### src/rtl/cos_ci_sequencer.sv
// Initiator for the multi-cycle custom-instruction interface of the cosine unit.
// Takes one float32 operand at a time from a valid/ready stream and issues it as a
// start/dataa transaction. It waits for done and returns the result on a valid/ready
// stream. A watchdog aborts a hung transaction and pulses the unit's reset.
module cos_ci_sequencer #(
  parameter int unsigned DATA_W         = 32,
  parameter int unsigned TIMEOUT_CYCLES = 10000,
  parameter int unsigned TMR_W          = 14,
  parameter int unsigned CNT_W          = 16
) (
  input  logic              clk,
  input  logic              aclr,
  input  logic              in_valid,
  output logic              in_ready,
  input  logic [DATA_W-1:0] in_data,
  output logic              out_valid,
  input  logic              out_ready,
  output logic [DATA_W-1:0] out_data,
  output logic              ci_clk_en,
  output logic              ci_reset,
  output logic              ci_start,
  output logic [DATA_W-1:0] ci_dataa,
  input  logic [DATA_W-1:0] ci_result,
  input  logic              ci_done,
  input  logic              err_clr,
  output logic              err_timeout,
  output logic [CNT_W-1:0]  op_count
);

  typedef enum logic [2:0] {StIdle, StIssue, StWait, StHold, StRecover} state_t;

  localparam logic [TMR_W-1:0] WdLast = TMR_W'(TIMEOUT_CYCLES - 1);

  state_t           state;
  logic [TMR_W-1:0] watchdog;
  logic             timeout_hit;

  // Accept only in IDLE, and never while reset is held.
  assign in_ready = (state == StIdle) && !aclr;

  // Watchdog expiry; done in the same cycle wins.
  assign timeout_hit = (state == StWait) && !ci_done && (watchdog == WdLast);

  // Sequencer FSM with all interface outputs registered.
  always_ff @(posedge clk or posedge aclr) begin
    if (aclr) begin
      state       <= StIdle;
      watchdog    <= '0;
      out_valid   <= 1'b0;
      out_data    <= '0;
      ci_clk_en   <= 1'b0;
      ci_reset    <= 1'b0;
      ci_start    <= 1'b0;
      ci_dataa    <= '0;
      err_timeout <= 1'b0;
      op_count    <= '0;
    end else begin
      ci_start <= 1'b0;
      ci_reset <= 1'b0;

      // Sticky error; a new timeout beats a simultaneous clear.
      if (timeout_hit) begin
        err_timeout <= 1'b1;
      end else if (err_clr) begin
        err_timeout <= 1'b0;
      end

      case (state)
        StIdle: begin
          if (in_valid) begin
            ci_dataa  <= in_data;
            ci_start  <= 1'b1;
            ci_clk_en <= 1'b1;
            state     <= StIssue;
          end
        end
        StIssue: begin
          // Done cannot legally arrive in the start cycle, so it is not looked at here.
          watchdog <= '0;
          state    <= StWait;
        end
        StWait: begin
          if (ci_done) begin
            out_data  <= ci_result;
            out_valid <= 1'b1;
            ci_clk_en <= 1'b0;
            state     <= StHold;
          end else if (timeout_hit) begin
            ci_reset  <= 1'b1;
            ci_clk_en <= 1'b0;
            state     <= StRecover;
          end else begin
            watchdog <= watchdog + 1'b1;
          end
        end
        StHold: begin
          if (out_ready) begin
            out_valid <= 1'b0;
            op_count  <= op_count + 1'b1;
            state     <= StIdle;
          end
        end
        StRecover: begin
          state <= StIdle;
        end
        default: begin
          state <= StIdle;
        end
      endcase
    end
  end

endmodule

### config.mk
export PLATFORM = asap7
export DESIGN_NAME = cos_ci_sequencer
export DESIGN_NICKNAME = d
export VERILOG_FILES = /design/src/rtl/cos_ci_sequencer.sv
export SDC_FILE = /design/constraint.sdc
export NUM_CORES = 1
export LEC_CHECK = 0
export BUFFER_PORTS_ARGS = -buffer_cell BUFx2_ASAP7_75t_R
export CAP_MARGIN = 20
export CORE_ASPECT_RATIO = 0.5
export CORE_MARGIN = 1
export CORE_UTILIZATION = 32
export CORNER = TC
export CTS_CLUSTER_SIZE = 8
export DETAILED_ROUTE_END_ITERATION = 8
export SYNTH_ARGS = -nofsm -noshare
export SYNTH_HDL_FRONTEND = slang
export SYNTH_SLANG_ARGS = --single-unit
### constraint.sdc
# times in ps, capacitances in fF
create_clock -name clk -period 575 [get_ports clk]
set_input_delay 115 -clock clk [delete_from_list [all_inputs] [get_ports clk]]
set_output_delay 115 -clock clk [all_outputs]
set_load 1 [all_outputs]
; Word-level counts from Yosys, hierarchy flattened
; Cells that the tools add are included.
[classes]
n_addsub = 2
eq_ne = 10
mux = 22
n_reduce_logical = 17
[ops]
columns = operator, count
row1 = $mux W14, 2
row2 = $pmux W14 S2, 1
row3 = $add A16 B1 Y16 const B, 1
row4 = $add A14 B1 Y14 const B, 1
row5 = $eq A14 B14 Y1 const B, 1
row6 = $mux W1, 12
row7 = $mux W3, 4
row8 = $pmux W3 S4, 1
row9 = $reduce_and A3 Y1, 4
row10 = $ne A2 B2 Y1 const B, 5
row11 = $reduce_bool A2 Y1, 4
row12 = $eq A3 B2 Y1 const B, 2
row13 = $reduce_and A2 Y1, 3
row14 = $pmux W1 S2, 2
row15 = $eq A3 B1 Y1 const B, 1
row16 = $logic_and A1 B1 Y1, 3
row17 = $logic_not A3 Y1, 1
row18 = $ne A3 B3 Y1 const B, 1
row19 = $logic_not A1 Y1, 2
[totals]
regBits = 102
input_bits = 70
out_inout_bits = 86
elab_cells = 61

; Depth between registers and ports, before layout
; Gate-level depths: netlist of run 1.
[depth]
word_depth = 6
mapped_depth = 8
mapped_depth_nobuf = 5

; Least setup slack after synthesis of run 1
; Ideal clock, no wire load.
[synth_path]
path_kind = input -> output
from = input aclr
to = output in_ready
arrival_ps = 482.3
required_time_ps = 460.0
slack_ps = -22.3
cell_stages = 2
n_path_buf = 0
path_cell_list = INVx1 -> AND2x2
[synth_via]
elab_chain_cells = 2
[synth_lines]
columns = item, line
row1 = start: declaration, 12  ; input logic aclr,
row2 = $logic_not A1 Y1 (no source line), --
row3 = $logic_and A1 B1 Y1, 39  ; assign in_ready = (state == StIdle) && !aclr;
row4 = end: declaration, 14  ; output logic in_ready,
; No other way between the ends.

; Worst setup path in the final report of run 1
; Ends and elaborated chain as after synthesis.

==> impl_metrics.toml, run 1 <==
[placement]
gp_congestion = 0.543
io_buffer_count = 155
post-dp-hpwl_um = 1080

[setup_path]
crit_path_end_kind = "primary output"
path_max_fanout = 46
path_delay_family = "buffers and inverters"
start_kind = "primary input"
cp.arrival_ps = 247
crit_type = "primary input to primary output"
critical_path_required_ps = 460
cp_slowest_stage_delay_ps = 58
crit_buf_inv = 3
cp_cell_sequence = "BUFx2, INVx3, AND2x2, BUFx2"
critPathSlowestCell = "INVx3"
path_common_cell = "BUFx2"

[synthesis]
synth_top_area_share_pct = 55.3
synth_top_cell_by_area = "DFFASRHQNx1"
yosys_register_bits = 102
ys_types = 30
syn-cell-area_um2 = 70.0
ys_seq_area_share_pct = 55.3
yosys-top-cells-area = "DFFASRHQNx1 (55%), OA21x2 (9.8%), INVx1 (6.8%)"
syn_avg_cell_area_um2 = 0.146
yosys_warnings = 1
syn_inst = 478

[sta]
hold_viol = 0
relSlewSlack_pct = 26.7
min_period_over_period_pct = 63.0
setup_tns_ps = 0
fmax_ghz = 2.76
rsz0062_at_grt = "false"
skew_ps = 4.50
finalSetupViolCount = 0
slew_viol_final = 0
tightest_slew_ps = 234
fin_crit_ps = 362

[clock_network]
cts_made_buffers = 9
clock-root-buffer = "BUFx4"
clk_pin_slew_ps = 27
cts_setup_buffers = 0
clk_path_buf_depth = 2
clock_sink_count = 102
cts_tree = "built"
cts_resized = 0
hold_buffers = 0
h-tree-depth = 3
clock_latency_ps = 66

[finish]
antenna-diode-count = 0
drive_above_1_share_pct = 41.1
synthToLayoutAreaGrowth_pct = 26.2
fin_nets = 799

[pwr]
leakage_uw = 0.0591
finalPower_uw = 862
power_density_nw_per_um2 = 9770
peakVddDrop_mv = 2.52

[floorplan]
die_y_um = 12.5
rows = 38
coreArea_um2 = 214
die-area_um2 = 285
start_util_pct = 32.7
boundaryPins = 156
die_w_um = 22.9

[global_route]
grt_overflow = 0
grt_pass1_vias = 4725
grt_pass1_wl_um = 2240
grt_start_max_net_pins = 68
track_usage_pct = 6.12

[drt]
num_vias = 4947
dr.pass1.iters = 3
drc = 0
via_per_inst = 6.11
wl_um = 1440
drt-initial-drc-count = 95
drtAntennaViolNets = 0
avgRoutedWirePerCell_um = 1.78

[job]
cap_violations = 0

[run_status]
outcome = "finished, final reports clean"

[hold_path]
worst_hold_path_type = "flip-flop to flip-flop"
## final timing paths
path | start | to | slack [ps] | cells after the start
min reg2reg | ci_clk_en | ci_clk_en | 57 | 1
max | aclr | in_ready | 213 | 4
min | ci_clk_en | ci_clk_en | 57 | 1
min in group asynchronous | aclr | ci_dataa[3] | 77 | 2
max in group asynchronous | aclr | op_count[0] | 351 | 3
max reg2reg | watchdog[0] | watchdog[7] | 250 | 5
## routing by layer
metal	global-route usage [%]	wire (µm)	share of wire, %
M7	0	0	0
M6	0	0	0
M5	3.93	169	12
M4	1.80	68	4.7
M3	12.4	682	47
M2	12.1	520	36
## registers in the layout, indices dropped and copies added (netlist names)
register,count
out_valid,1
ci_dataa,32
out_data,32
ci_clk_en,1
state,3
ci_start,1
ci_reset,1
watchdog,14
op_count,16
err_timeout,1
## report_power, final
part           internal (µW)  switching (µW)  leakage [µW]
Clock                   47.9            66.7       0.00203
Sequential               317            53.2        0.0183
Combinational            204             173        0.0388
## Yosys cell counts
cell and instances:
INVx1 108, DFFASRHQNx1 102, OA21x2 67, NAND2x1 36
OR2x2 34, OR3x1 15, BUFx2 14, NOR2x1 13
XNOR2x2 12, AND2x2 11, AND3x1 10, OR4x1 10
AO21x1 9, AO221x1 5, AND4x1 4, AOI21x1 3
BUFx3 3, OAI21x1 3, OR5x1 3, AND5x1 2
AO32x1 2, AOI22x1 2, BUFx6f 2, XNOR2x1 2
AO21x2 1, NAND3x1 1, NOR3x1 1, OA211x2 1
OA22x2 1, TIEHIx1 1
## cells in the final DEF, fill, tap and decap left out, types with 2 or more instances in the layout
master,count
AO32x1,2
OA21x2,67
AND5x1,2
AND3x1,10
XNOR2x1,2
OR4x1,10
OAI21x1,3
AOI22x1,2
DFFASRHQNx1,102
BUFx3,3
BUFx4,9
INVx4,2
AND2x2,11
OR3x1,15
INVx1,107
AND4x1,4
OR2x2,34
BUFx2,157
OR5x1,3
AO21x1,9
AOI21x1,3
AO221x1,5
NAND2x1,36
NOR2x1,13
TIEHIx1,102
BUFx10,2
XNOR2x2,12
## final cells by class
type,instances,area [µm²]
Clock buffer,13,1.47
Clock inverter,2,0.175
Fill cell,1097,126
Inverter,108,4.75
Multi-Input combinational cell,248,25.0
Sequential cell,102,38.7
Tap cell,76,2.22
Tie cell,102,4.46
Timing Repair Buffer,158,11.6
## cell families (layout without fill, tap and decap cells)
| logic type | count (synthesis) | count (layout) | synth area share (%) |
|---|---|---|---|
| buf+inv | 127 | 281 | 9.00 |
| flops | 102 | 102 | 55.3 |
| other cells | 1 | 102 | 0.0625 |
| compound gates | 94 | 94 | 14.2 |
| simple gates | 140 | 140 | 18.2 |
| xor+xnor | 14 | 14 | 3.25 |
## stage by stage
step	hold WS (ps)	std cells	utilization [%]	instance area, µm²	setup slack (ps)
after CTS	57.7	809	41.3	88.3	211
after global routing	58.9	809	41.3	88.3	206
final	57.1	809	41.3	88.3	213
after global placement	57.0	794	40.5	86.6	210
after floorplan	55.3	579	-	74.4	145
after detailed placement	58.0	794	40.5	86.6	210
(Power assumes the default switching activity.)
==> run 2, diff against run 1 <==
Clock period 575 ps to 310 ps, I/O delays scaled along.
==> run 2 against run 1 <==
Against the previous run: via count increased by 0.20%; non-clock buffer count up 10; utilization rose by 0.42 points; sequential power grew 84%; largest power group unchanged; combinational power up 91%; sequential cell count is the same; critical endpoint is now op_count[13]; clock power grew 75%; wire length is 1.2% higher; clock skew grew 0.71 ps; first-iteration DRC count rose by 37%; critical path depth increased by 1; die area did not move.
==> impl_metrics.toml, run 2 (synthesis gave the netlist of run 1 again) <==
[clock_network]
clk_path_buf_depth = 2
cts_tree = "built"
clock_latency_ps = 68
cts_made_buffers = 9
h-tree-depth = 3
hold_buffers = 0
clk_pin_slew_ps = 31
clock_sink_count = 102
clock-root-buffer = "BUFx4"

[global_route]
grt_overflow = 0
grt_start_max_net_pins = 103
grt_pass1_wl_um = 2300
grt_pass1_vias = 4930
track_usage_pct = 6.31

[setup_path]
start_kind = "flip-flop"
crit_path_end_kind = "flip-flop"
crit_type = "flip-flop to flip-flop"
path_max_fanout = 6
cp.arrival_ps = 350
critical_path_required_ps = 361

[sta]
skew_ps = 5.22
finalSetupViolCount = 0
slew_viol_final = 0
hold_viol = 0
relSlewSlack_pct = 48.7
setup_tns_ps = 0
fin_crit_ps = 299
min_period_over_period_pct = 96.4
fmax_ghz = 3.35
rsz0062_at_grt = "false"
tightest_slew_ps = 164

[pwr]
p_int_uw = 1050
power_density_nw_per_um2 = 18000
peakVddDrop_mv = 4.77
p_clk_share_pct = 12.5
pwr-share-seq_pct = 42.5
power_switching_uw = 557
leakage_uw = 0.0608
switching_share_pct = 34.8
p_comb_share_pct = 45.0

[placement]
io_buffer_count = 155
dp.cells = 802
post-dp-hpwl_um = 1090
gp_congestion = 0.532

[floorplan]
coreArea_um2 = 214
boundaryPins = 156
die-area_um2 = 285
die_w_um = 22.9
start_util_pct = 32.7
rows = 38
die_y_um = 12.5

[drt]
avgRoutedWirePerCell_um = 1.78
drc = 0
dr_wl_m4_um = 75
drt-m2-wl_um = 524
wl_m3_um = 708
wl_um = 1460
drtAntennaViolNets = 0
via_per_inst = 6.05
drt-initial-drc-count = 130
dr.pass1.iters = 3
num_vias = 4957

[finish]
antenna-diode-count = 0
layout_commonest_cell = "BUFx2"
fin_nets = 809
largestRegisters = "ci_dataa (32), out_data (32), op_count (16)"
final_cells = 820
synthToLayoutAreaGrowth_pct = 27.4
drive_above_1_share_pct = 41.9
layout_common_cells = "BUFx2 (157), INVx1 (107), DFFASRHQNx1 (102), TIEHIx1 (102), OA21x2 (67)"

[hold_path]
worst_hold_path_type = "primary input to flip-flop"

[job]
cap_violations = 0

[run_status]
outcome = "finished, final reports clean"
-- run 2: per-layer routing --
layer  up-vias  GRT usage (%)  part of all wire, %
M1        1908              -                    -
M2        2627           12.5                   36
M3         263           12.9                   49
M4         159           1.95                  5.1
M5           0           3.76                   10
M6           0              0                    0
M7           -              0                    0
-- run 2: area by class of cell --
cell class	count	area, µm²
Fill cell	1134	125
Sequential cell	102	38.7
Multi-Input combinational cell	248	25.0
Timing Repair Buffer	168	12.6
Inverter	108	4.75
Tie cell	102	4.46
Tap cell	76	2.22
Clock buffer	11	1.06
Clock inverter	5	0.423
-- run 2: worst max-delay path, cell delays in order (launching register included) --
cell and delay (ps):
DFFASRHQNx1 80, BUFx3 30, OR5x1 49, OR4x1 50, OR4x1 42, XNOR2x2 30
-- run 2: per-stage QoR --
step	utilization (%)	worst slack (ps)	hold WS (ps)	power [µW]	area, µm²
after detailed placement	40.9	23.8	57.8	1420	87.5
after global routing	41.7	5.22	4.63	1680	89.2
after floorplan	-	30.8	55.3	1190	74.4
after global placement	40.9	24.9	57.6	1410	87.5
after CTS	41.6	7.91	8.52	1620	89.0
final	41.7	11.2	11.3	1600	89.2
-- run 2: path summary, 6_finish.rpt --
check | startpoint | end | slack [ps] | cells after the start
max | state[1] | op_count[13] | 11 | 5
min | ci_result[16] | out_data[16] | 11 | 2
max reg2reg | state[1] | op_count[13] | 11 | 5
min reg2reg | out_valid | out_valid | 57 | 1
max in group asynchronous | aclr | op_count[8] | 228 | 3
min in group asynchronous | aclr | ci_dataa[0] | 39 | 3
-- run 2: power groups by stage --
stage / sequential, µW / combinational, µW / clock, µW
after global routing: 692 / 765 / 220
after floorplan: 682 / 509 / 0
final: 682 / 721 / 201
after global placement: 695 / 717 / 0
after CTS: 684 / 724 / 208
after detailed placement: 697 / 721 / 0
-- run 2: what timing repair did --
action | 4_1_cts | 5_1_grt
setup endpoints to repair | 0 | 1
resized for setup | 0 | 0
setup buffers | 0 | 2
endpoints found under the hold margin | 0 | 0
==> run 3, diff against run 2 <==
Clock period 310 ps to 303 ps, I/O delays scaled along.
==> run 3 against run 2 <==
Against the previous run: critical path depth shrank 2; first-iteration DRC count is 6.9% lower; combinational power is 5.0% higher; largest power group unchanged; final area up 0.75%; sequential cell count unchanged; register-to-register slack improved by 9 ps; clock skew is 0.24 ps higher.
==> impl_metrics.toml, run 3 (synthesis gave the netlist of run 1 again) <==
[sta]
tightest_slew_ps = 167
finalSetupViolCount = 0
slew_viol_final = 0
setup_tns_ps = 0
min_period_over_period_pct = 94.2
rsz0062_at_grt = "false"
hold_viol = 0
relSlewSlack_pct = 47.7
fin_crit_ps = 285
fmax_ghz = 3.50
skew_ps = 5.45

[finish]
synthToLayoutAreaGrowth_pct = 28.4
fin_nets = 814
layout_common_cells = "BUFx2 (156), INVx1 (107), DFFASRHQNx1 (102), TIEHIx1 (102), OA21x2 (67)"
stdcell_area_um2 = 89.8
n_fill_cell = 1161
drive_above_1_share_pct = 42.3
antenna-diode-count = 0
layout_commonest_cell = "BUFx2"
multi_input_area_um2 = 25.0
largestRegisters = "ci_dataa (32), out_data (32), op_count (16)"
final_cells = 825
seqCellArea_um2 = 38.7

[drt]
drt-m2-wl_um = 533
wl_um = 1440
wl_m3_um = 678
via_per_inst = 6.00
drtAntennaViolNets = 0
num_vias = 4950
drc = 0
drt-initial-drc-count = 121
dr_wl_m4_um = 72
avgRoutedWirePerCell_um = 1.75
dr.pass1.iters = 5

[clock_network]
clk_pin_slew_ps = 31
hold_buffers = 0
h-tree-depth = 3
clock_latency_ps = 68
clock_sink_count = 102
cts_made_buffers = 9
cts_tree = "built"
clk_path_buf_depth = 2
clock-root-buffer = "BUFx4"

[floorplan]
rows = 38
die_y_um = 12.5
start_util_pct = 32.7
die-area_um2 = 285
boundaryPins = 156
die_w_um = 22.9
coreArea_um2 = 214

[setup_path]
crit_type = "flip-flop to primary output"
cp_cell_sequence = "AND3x1, AND2x2, BUFx2"
r2r-end = "watchdog[13]"
path_max_fanout = 6
crit_buf_inv = 1
start_kind = "flip-flop"
crit_path_end_kind = "primary output"
critPathSlowestCell = "DFFASRHQNx1"
cp_slowest_stage_delay_ps = 78
r2r_slack_ps = 20
reg2reg_depth = 5
critical_path_required_ps = 242
path_delay_family = "flip-flops"
cp.arrival_ps = 225
reg2reg_from = "watchdog[1]"

[pwr]
leakage_uw = 0.0619
peakVddDrop_mv = 4.91
power_density_nw_per_um2 = 18600
finalPower_uw = 1670

[placement]
dp.cells = 807
post-dp-hpwl_um = 1080
placed_area_um2 = 87.9
io_buffer_count = 155
gp_congestion = 0.539

[global_route]
grt_pass1_vias = 4746
track_usage_pct = 6.14
grt_pass1_wl_um = 2240
grt_start_max_net_pins = 103
grt_overflow = 0

[job]
cap_violations = 0

[hold_path]
worst_hold_path_type = "primary input to flip-flop"
whs_endpoint = "out_data[0]"
worstHoldStart = "ci_result[0]"
hold_depth = 2

[run_status]
outcome = "finished, final reports clean"
-- run 3: what timing repair did --
item	4_1_cts	5_1_grt
setup buffers	0	2
endpoints found under the setup margin	0	1
resized for setup	0	0
-- run 3: through the flow --
stage	util (%)	hold slack, ps	worst slack (ps)
2_1_floorplan	-	55.3	23.8
3_3_place_gp	41.1	57.4	19.6
3_5_place_dp	41.1	57.7	17.9
4_1_cts	41.9	7.88	2.51
5_1_grt	42.0	3.02	5.64
6_report	42.0	9.93	17.6
-- run 3: power by group --
part	switching, µW	total, µW	internal (µW)
Clock	137	225	88.5
Combinational	348	757	410
Sequential	87.0	689	602
Total	571	1670	1100
-- run 3: how the worst max path moves through the flow --
stage                      startpoint           end  slack (ps)  cells after the start
after floorplan           op_count[2]  op_count[10]          24                      6
after global placement      out_ready  op_count[14]          20                      6
after detailed placement    out_ready  op_count[14]          18                      6
after CTS                    state[1]      in_ready           3                      3
after global routing         state[0]      in_ready           6                      3
final                        state[0]      in_ready          18                      3
-- run 3: area by class of cell --
class	count	area share [%]
multi-input cells	248	27.8
inverters	108	5.29
clock inverters	4	0.390
flip-flops and latches	102	43.0
repair buffers	173	14.5
well taps	76	2.47
clock buffers	12	1.53
tie cells	102	4.97
-- run 3: metal layers --
metal / vias to the layer above / global-route usage, % / part of all wire, %
M7: - / 0 / 0
M3: 244 / 12.2 / 47
M5: 0 / 3.67 / 11
M2: 2635 / 12.6 / 37
M6: 0 / 0 / 0
M1: 1920 / - / -
M4: 151 / 1.84 / 5.0
